===== src/rtl/demux1_4_s2p.sv =====
// demux1_4_s2p: 1-to-4 serial-to-parallel demux with valid/ready on both sides.
// Define DEMUX_PARITY_EN to add a fifth, even-parity beat per word.
module demux1_4_s2p #(
  parameter int MSB_FIRST = 0
) (
  input  logic       clk,
  input  logic       rst_n,
  input  logic       clr_in,
  input  logic       data_in,
  input  logic       valid_in,
  output logic       ready_out,
  output logic [3:0] data_out,
  output logic       valid_out,
  input  logic       ready_in,
  output logic [1:0] sel_out,
  output logic       parity_err
);

`ifdef DEMUX_PARITY_EN
  typedef enum logic {COLLECT, PARITY} state_t;
`else
  typedef enum logic {COLLECT} state_t;
`endif

  state_t     state_q, state_d;
  logic [1:0] sel_q, sel_d;
  logic [3:0] shreg_q, shreg_d;
  logic [3:0] dout_q, dout_d;
  logic       vout_q, vout_d;
  logic [1:0] lane;
  logic [3:0] merged;
  logic       last;
  logic       take;
  logic       beat;
`ifdef DEMUX_PARITY_EN
  logic       perr_q, perr_d;
`endif

  // State register: FSM state, lane counter, assembly and output word
  always_ff @(posedge clk or negedge rst_n) begin
    if (!rst_n) begin
      state_q <= COLLECT;
      sel_q   <= 2'd0;
      shreg_q <= 4'd0;
      dout_q  <= 4'd0;
      vout_q  <= 1'b0;
`ifdef DEMUX_PARITY_EN
      perr_q  <= 1'b0;
`endif
    end else begin
      state_q <= state_d;
      sel_q   <= sel_d;
      shreg_q <= shreg_d;
      dout_q  <= dout_d;
      vout_q  <= vout_d;
`ifdef DEMUX_PARITY_EN
      perr_q  <= perr_d;
`endif
    end
  end

  // Next-state, handshake and word assembly
  always_comb begin
    state_d = state_q;
    sel_d   = sel_q;
    shreg_d = shreg_q;
    dout_d  = dout_q;
    vout_d  = vout_q;
`ifdef DEMUX_PARITY_EN
    perr_d  = perr_q;
    last    = (state_q == PARITY);
`else
    last    = (sel_q == 2'd3);
`endif
    lane = (MSB_FIRST != 0) ? (2'd3 - sel_q) : sel_q;
    merged = shreg_q;
    merged[lane] = data_in;
    // Stall only the completing beat, and only if the held word is stuck
    ready_out = !clr_in && !(last && vout_q && !ready_in);
    take = vout_q && ready_in;
    beat = valid_in && ready_out;
    if (take) vout_d = 1'b0;
    if (clr_in) begin
      sel_d   = 2'd0;
      shreg_d = 4'd0;
      state_d = COLLECT;
    end else if (beat) begin
`ifdef DEMUX_PARITY_EN
      unique case (state_q)
        COLLECT: begin
          shreg_d = merged;
          sel_d   = sel_q + 2'd1;
          if (sel_q == 2'd3) state_d = PARITY;
        end
        PARITY: begin
          dout_d  = shreg_q;
          vout_d  = 1'b1;
          perr_d  = ^shreg_q ^ data_in;
          shreg_d = 4'd0;
          state_d = COLLECT;
        end
        default: state_d = COLLECT;
      endcase
`else
      if (last) begin
        dout_d  = merged;
        vout_d  = 1'b1;
        shreg_d = 4'd0;
        sel_d   = 2'd0;
      end else begin
        shreg_d = merged;
        sel_d   = sel_q + 2'd1;
      end
`endif
    end
  end

  assign data_out  = dout_q;
  assign valid_out = vout_q;
  assign sel_out   = sel_q;
`ifdef DEMUX_PARITY_EN
  assign parity_err = perr_q;
`else
  assign parity_err = 1'b0;
`endif

endmodule


===== config.mk =====
export PLATFORM = ihp-sg13g2
export DESIGN_NAME = demux1_4_s2p
export DESIGN_NICKNAME = d
export VERILOG_FILES = /design/src/rtl/demux1_4_s2p.sv
export SDC_FILE = /design/constraint.sdc
export NUM_CORES = 1
export LEC_CHECK = 0
export ABC_AREA = 1
export BUFFER_PORTS_ARGS = -buffer_cell sg13g2_buf_2
export CAP_MARGIN = 20
export CORE_AREA = 30 30 93 96
export CTS_BUF_LIST = sg13g2_buf_8
export CTS_CLUSTER_DIAMETER = 100
export DETAILED_ROUTE_END_ITERATION = 10
export DIE_AREA = 0 0 123 126
export PLACE_DENSITY_LB_ADDON = 0.1
export SYNTH_ARGS = -nofsm -noshare
export SYNTH_HDL_FRONTEND = slang
export SYNTH_SLANG_ARGS = --single-unit

===== constraint.sdc =====
create_clock -name clk -period 0.9 [get_ports clk]
set_input_delay 0.045 -clock clk [delete_from_list [all_inputs] [get_ports clk]]
set_output_delay 0.045 -clock clk [all_outputs]
set_load 0.005 [all_outputs]

==> results of run 1 <==
sequential cells by signal (all words and copies together), names as in the netlist:
register   count
sel_out        2
valid_out      1
shreg_q        3
data_out       4
critical path, cell delays in order (launching register included):
cell      delay (ps)
dfrbpq_1         180
nand2_2           80
inv_2             40
nand2_1           50
a21oi_1          180
nand2_1           90
nand2_1           50
power groups by stage:
stage	clock [mW]	combinational, mW	sequential, mW
6_report	0.358	0.122	0.681
5_1_grt	0.379	0.145	0.685
4_1_cts	0.366	0.127	0.682
3_5_place_dp	0	0.126	0.687
3_3_place_gp	0	0.127	0.687
2_1_floorplan	0	0.0529	0.691
worst max-delay path by stage:
stage | endpoint | slack (ps) | depth (start not counted)
floorplan | data_out[0] | 80 | 6
global placement | shreg_q[2] | 60 | 6
detailed placement | shreg_q[2] | 90 | 6
CTS | shreg_q[2] | 80 | 6
global route | data_out[0] | 7 | 6
finish | sel_out[1] | 120 | 6
through the flow:
step	total power, mW	setup slack, ps	instance area, sq um	cells
2_1_floorplan	0.744	76.7	947	72
3_3_place_gp	0.814	64.2	1090	88
3_5_place_dp	0.813	85.8	1090	88
4_1_cts	1.17	80.3	1160	91
5_1_grt	1.21	7.02	1160	91
6_report	1.16	117	1160	91
cells in the mapped netlist, drive strengths merged:
cell and instances:
nand2 36, dfrbpq 10, inv 9, nor2 7, a21oi 3, nand3 2
o21ai 2, buf 1, nand4 1, tielo 1
layout make-up:
class                   count  area (sq um)  share of cell area
clock buffers               3          70.8              0.0609
inverters                   9          52.6              0.0453
tie cells                   1          7.26             0.00625
multi-input cells          51           390               0.336
flip-flops and latches     10           490               0.422
repair buffers             17           151               0.130
cells by family (layout without fill, tap and decap cells):
kind of cell	count (synthesis)	count (layout)	share of synthesized area
simple gates	46	46	0.364
flops	10	10	0.517
buf+inv	10	29	0.0632
compound gates	5	5	0.0479
other cells	1	1	0.00766
routing by layer:
layer   vias up  wire length (um)
Metal1      265                 -
Metal2      210              1010
Metal3        0               978
Metal4        0                 0
Metal5        -                 0
repair_timing:
item,in CTS,in global routing
hold buffers,0,0
setup endpoints to repair,0,5
gates resized for setup,0,2
==> impl_metrics.toml, run 1 <==
[power]
clkPwrFrac = 0.309
p_sw_frac = 0.167
p_switching_uw = 194
worst_ir_drop_vdd_uv = 6510
total_leakage_power_nw = 177
p_seq_frac = 0.587
power-per-cell-area_nw_per_um2 = 1000
p_int_uw = 967
p_comb_frac = 0.105

[route]
wl_per_cell_um = 21.8
vias = 475
vias_per_cell = 5.22
firstDrtPassIters = 4
postRouteAntennaNets = 0
routed_wl_um = 1990
drc = 0
dr.first_iter.drc_count = 3

[cells_and_area]
layout_common_cells = "nand2_1 (35), buf_2 (15), dfrbpq_1 (10)"
final_common_cell = "nand2_1"
nets = 99
drive_above_1_share = 0.231
area_delta_synth_final_pct = 22.6
fill_cells = 301
diodes = 0
utilization = 0.290

[place]
place_hpwl_um = 1690
port_buffers = 13
gp_congestion = 0.478

[global_routing]
grt.total_usage = 0.0195
grt_pass1_wl_um = 3230
top_usage_layer = "Metal2"
grt_use_metal4 = 0
grt-ovfl-total = 0
antenna_found_initial = 0
grt_use_metal2 = 0.0445
grt_pass1_vias = 532
grt_max_degree = 7
grt_use_metal3 = 0.0347

[hold_path]
hp-class = "in2reg"
whs_endpoint = "data_out[3]"
whs_path_depth = 3
holdCritStartpoint = "data_in"

[cts]
h-tree-depth = 1
cts_buffers = 3
worstSkewPairLatency_ps = 120
clkTransAtPathRegs_ps = 30
clockBufferDepth = 2
cts_tree = "built"
cts_sinks = 10
cts_root_buffer = "buf_8"
cts_setup_buffers = 0

[setup_path]
arrival_ps = 790
crit_type = "reg2reg"
critPathCaptureType = "flip-flop"
r2r_cells = 6
path_max_fanout = 5
crit_path_start = "sel_out[1]"
critPathRequiredTime_ps = 900
reg2reg_to = "sel_out[1]"
r2r_start = "sel_out[1]"
r2r_setup_slack_ps = 120
crit_path_start_kind = "flip-flop"

[sta]
period_share = 0.870
tightest_slew_ps = 208
skew_ps = 0.703
whs_ps = 110
slew_viol_final = 0
relSlewSlack = 0.917
fanout_violations = 0
min_period_ps = 783
tns_ps = 0
hold_viol_final = 0
setup_viol = 0
rsz0062_at_grt = "false"
fmax_ghz = 1.28

[outcome]
status = "complete, no violations"

[die]
die-area_sq_um = 15500
start_util = 0.236
die_x_um = 123
ios = 15
core-area_sq_um = 4010
die-height_um = 126
num_rows = 17
taps = 0

[synth]
syn_inst = 72
yosysSeqAreaShare = 0.517
yosys_warnings = 1
syn-cell-area_sq_um = 947
synthDistinctLibCells = 12
synth_top_area_frac = 0.517
synth-seq-cells = 10
synth_area_leader_cell = "dfrbpq_1"
synth.area.top_cells = "dfrbpq_1 (52%), nand2_1 (27%), nor2_1 (5.4%)"
synth_fp_nets = 78
synth.avg_cell_area_sq_um = 13.2

[run]
drv_cap = 0
Note: power is estimated with default switching activity, not from simulation.
==> inputs of run 2 (changes only) <==
Settings changed: BUFFER_PORTS_ARGS -buffer_cell sg13g2_buf_2 to default, DONT_BUFFER_PORTS from default to 1.
==> run 2 against run 1 <==
Global-route usage shrank 0.071 points. Register-to-register slack about the same. Clock power fell by 2%. Non-clock buffer count shrank 13. Final cell count fell by 14%. Utilization fell by 2.8 points. Flip-flop and latch count unchanged. Combinational power down 41%. Count of clock-buffer cells in the layout did not move. Maximum frequency down 1.8%.
==> impl_metrics.toml, run 2 (same netlist as run 1, synthesis figures left out) <==
[cts]
clkTransAtPathRegs_ps = 20
cts_sinks = 10
cts_root_buffer = "buf_8"
cts_buffers = 3
clockBufferDepth = 2
cts_tree = "built"
h-tree-depth = 1
worstSkewPairLatency_ps = 120
ctsHoldBuffers = 0

[cells_and_area]
final_common_cell = "nand2_1"
largest_reg_flops = 4
layout_common_cells = "nand2_1 (35), dfrbpq_1 (8), inv_1 (7), nor2_1 (7)"
drive_above_1_share = 0.128
fill_cells = 293
area_delta_synth_final_pct = 10.9
utilization = 0.262
nets = 86
fin_area_sq_um = 1050
multi_input_area_sq_um = 396
final_cells = 78
regArea_sq_um = 494
diodes = 0

[sta]
rsz0062_at_grt = "false"
period_share = 0.886
slew_viol_final = 0
whs_ps = 18.9
hold_viol_final = 0
tightest_slew_ps = 152
fanout_violations = 0
skew_ps = 0.283
min_period_ps = 798
tns_ps = 0
relSlewSlack = 0.940
fmax_ghz = 1.25
setup_viol = 0
setup_ws_ps = 102

[die]
die-area_sq_um = 15500
taps = 0
start_util = 0.236
die_x_um = 123
ios = 15
num_rows = 17
die-height_um = 126
core-area_sq_um = 4010

[route]
vias_per_cell = 5.31
drc = 0
wl_metal3_um = 904
dr.first_iter.drc_count = 8
firstDrtPassIters = 2
routed_wl_um = 1980
postRouteAntennaNets = 0
wl_per_cell_um = 25.3
wl_metal2_um = 1070
vias = 414
dr_wl_metal4_um = 0

[global_routing]
grt-ovfl-total = 0
antenna_found_initial = 0
grt_pass1_wl_um = 2990
grt_pass1_vias = 425
grt.total_usage = 0.0188
grt_max_degree = 11

[place]
port_buffers = 0
gp_congestion = 0.483
place_hpwl_um = 1610
place_ws_ps = 34.3
placed_cells = 74
postPlaceCellArea_sq_um = 962

[power]
p_int_uw = 943
p_comb_frac = 0.064
finalPower_mw = 1.12
power-per-cell-area_nw_per_um2 = 1060
p_switching_uw = 175
worst_ir_drop_vdd_uv = 3340
total_leakage_power_nw = 185
clkPwrFrac = 0.315
p_sw_frac = 0.156
p_seq_frac = 0.621

[hold_path]
hp-class = "in2async"

[setup_path]
r2r_setup_slack_ps = 100
arrival_ps = 810
critPathRequiredTime_ps = 910
crit_path_start_kind = "flip-flop"
critPathCaptureType = "flip-flop"
crit_type = "reg2reg"
path_max_fanout = 7

[run]
drv_cap = 0

[outcome]
status = "complete, no violations"
## run 2: area by class of cell
type / instances / share of cell area
Clock buffer: 3 / 0.0674
Sequential cell: 10 / 0.470
Timing Repair Buffer: 4 / 0.0294
Tie cell: 1 / 0.00691
Multi-Input combinational cell: 51 / 0.377
Inverter: 9 / 0.0501
## run 2: final timing paths
path | startpoint | end | depth (start not counted)
max in group asynchronous | rst_n | shreg_q[1] | 0
min | rst_n | shreg_q[2] | 0
max reg2reg | sel_out[0] | data_out[2] | 7
min in group clk | data_in | data_out[3] | 2
max | sel_out[0] | data_out[2] | 7
min reg2reg | shreg_q[2] | shreg_q[2] | 2
## run 2: repair_timing
item,CTS,global route
setup buffers,0,1
resized for setup,0,4
endpoints found under the setup margin,0,9
## run 2: metal layers
layer	global-route usage	vias up	part of all wire
Metal5	0	-	0
Metal4	0	0	0
Metal3	0.0333	0	0.46
Metal2	0.0430	177	0.54
Metal1	-	237	-
## run 2: power by group through the flow
stage,Clock (mW),Combinational (mW),Sequential (mW)
2_1_floorplan,0,0.0529,0.691
4_1_cts,0.362,0.0710,0.696
3_5_place_dp,0,0.0704,0.701
6_report,0.352,0.0716,0.695
5_1_grt,0.379,0.0859,0.702
3_3_place_gp,0,0.0725,0.700
## run 2: critical path, stage by stage (launching register included)
cell      delay [ps]
dfrbpq_2         210
nand2_2           70
inv_2             40
nand4_1           80
buf_2            130
buf_1             80
nand2_1           30
nand2_1           40
==> inputs of run 3 (changes only) <==
Settings changed: CTS_BUF_LIST sg13g2_buf_8 to sg13g2_buf_4 sg13g2_buf_8 sg13g2_buf_16.
Clock period 0.9 ns to 1 ns, I/O delays scaled along.
==> run 3 against run 2 <==
Worst setup slack improved by 19 ps. Wire length increased by 6.1%. Maximum frequency decreased by 9.2%. Highest routed layer is now Metal4. Sequential power decreased by 11%. Register-to-register slack improved by 20 ps. Count of clock-buffer cells in the layout unchanged. Utilization increased by 0.27 points. Clock power decreased by 43%. Sequential share of layout area decreased by 0.82 points. Die area unchanged.
==> impl_metrics.toml, run 3 (same netlist as run 1, synthesis figures left out) <==
[sta]
relSlewSlack = 0.902
fmax_ghz = 1.14
fanout_violations = 0
period_share = 0.878
hold_viol_final = 0
tightest_slew_ps = 245
skew_ps = 2.23
rsz0062_at_grt = "false"
slew_viol_final = 0
min_period_ps = 878
tns_ps = 0
setup_viol = 0

[power]
worst_ir_drop_vdd_uv = 3700
total_leakage_power_nw = 186
finalPower_uw = 899
power-per-cell-area_nw_per_um2 = 847

[die]
die_x_um = 123
die-area_sq_um = 15500
start_util = 0.236
die-height_um = 126
ios = 15
core-area_sq_um = 4010
num_rows = 17
taps = 0

[route]
routed_wl_um = 2100
drc = 0
wl_per_cell_um = 25.9
dr.first_iter.drc_count = 10
vias_per_cell = 5.53
firstDrtPassIters = 3
postRouteAntennaNets = 0
vias = 448

[global_routing]
grt.total_usage = 0.0200
antenna_found_initial = 0
grt_max_degree = 11
grt-ovfl-total = 0
grt_use_metal2 = 0.0460
grt_use_metal4 = 0
grt_use_metal3 = 0.0353
grt_pass1_vias = 474
top_usage_layer = "Metal2"
grt_pass1_wl_um = 3240

[cts]
cts_sinks = 10
worstSkewPairLatency_ps = 170
cts_setup_buffers = 0
clkTransAtPathRegs_ps = 40
cts_tree = "built"
cts_root_buffer = "buf_4"
cts_buffers = 3
h-tree-depth = 1
clockBufferDepth = 2

[cells_and_area]
utilization = 0.265
area_delta_synth_final_pct = 12.1
drive_above_1_share = 0.0741
final_common_cell = "nand2_1"
nets = 89
largest_reg_flops = 4
diodes = 0
final_cells = 81
layout_common_cells = "nand2_1 (35), dfrbpq_1 (10), inv_1 (7), nor2_1 (7), buf_1 (4)"

[setup_path]
path_buf_inv = 1
critPathMaxStageDelay_ps = 240
arrival_ps = 930
crit_path_start_kind = "flip-flop"
critPathRequiredTime_ps = 1050
crit_chain = "nand2_2 -> inv_2 -> nand2_1 -> a21oi_1 -> nand2_1 -> nand2_1"
critPathCaptureType = "flip-flop"
critPathTopFamily = "simple AND/OR/NAND/NOR gates"
crit_type = "reg2reg"
path_max_fanout = 5
critPathSlowestCell = "dfrbpq_1"
critPathMostFrequentCell = "nand2_1"

[outcome]
status = "complete, no violations"

[run]
drv_cap = 0

[place]
gp_congestion = 0.479
placed_cells = 74
port_buffers = 0
place_hpwl_um = 1630

[hold_path]
hp-class = "in2reg"
-- run 3: cell types whose count changed in the layout (fill, tap and decap cells not counted), sizes merged --
cell | previous run | this run
dlygate4sd3 | 0 | 3
-- run 3: cell type report --
type,instances,area [sq um]
timing repair buffer,7,78.0
fill,288,2950
sequential,10,490
tie,1,7.26
inverter,9,52.6
clock buffer,3,43.5
multi-input combinational,51,390
-- run 3: tightest hold or removal path: stages --
cell and delay [ps]:
inv_1 20, nand2_1 50, nand2_1 50
-- run 3: what timing repair did --
action                                 4_1_cts  5_1_grt
gates resized for setup                      0        0
hold buffers                                 3        0
endpoints found under the hold margin       12        0
-- run 3: layer usage --
layer	routed length [um]	vias to the layer above
Metal2	1110	201
Metal3	982	2
Metal5	0	-
Metal1	-	245
Metal4	3	0
-- run 3: through the flow --
step | worst slack (ps) | hold slack, ps | cell area (sq um)
after detailed placement | 141 | 154 | 962
after CTS | 128 | 37.3 | 1050
after floorplan | 177 | 133 | 947
final | 122 | 43.2 | 1060
after global routing | 25.6 | 67.8 | 1060
after global placement | 144 | 154 | 962
-- run 3: power breakdown --
| part | switching (mW) | total (mW) | internal [mW] |
|---|---|---|---|
| combinational | 0.0459 | 0.0774 | 0.0315 |
| sequential | 0.0219 | 0.620 | 0.599 |
| clock | 0.0906 | 0.201 | 0.110 |
-- run 3: final timing paths --
path	from	slack, ps	cells after the start	endpoint
min in group asynchronous	rst_n	430	1	shreg_q[1]
max in group asynchronous	rst_n	260	2	sel_out[0]
worst max register to register	sel_out[1]	120	6	shreg_q[2]
worst max-delay path	sel_out[1]	120	6	shreg_q[2]
worst min register to register	shreg_q[0]	300	2	shreg_q[0]
worst min-delay path	ready_in	40	3	valid_out
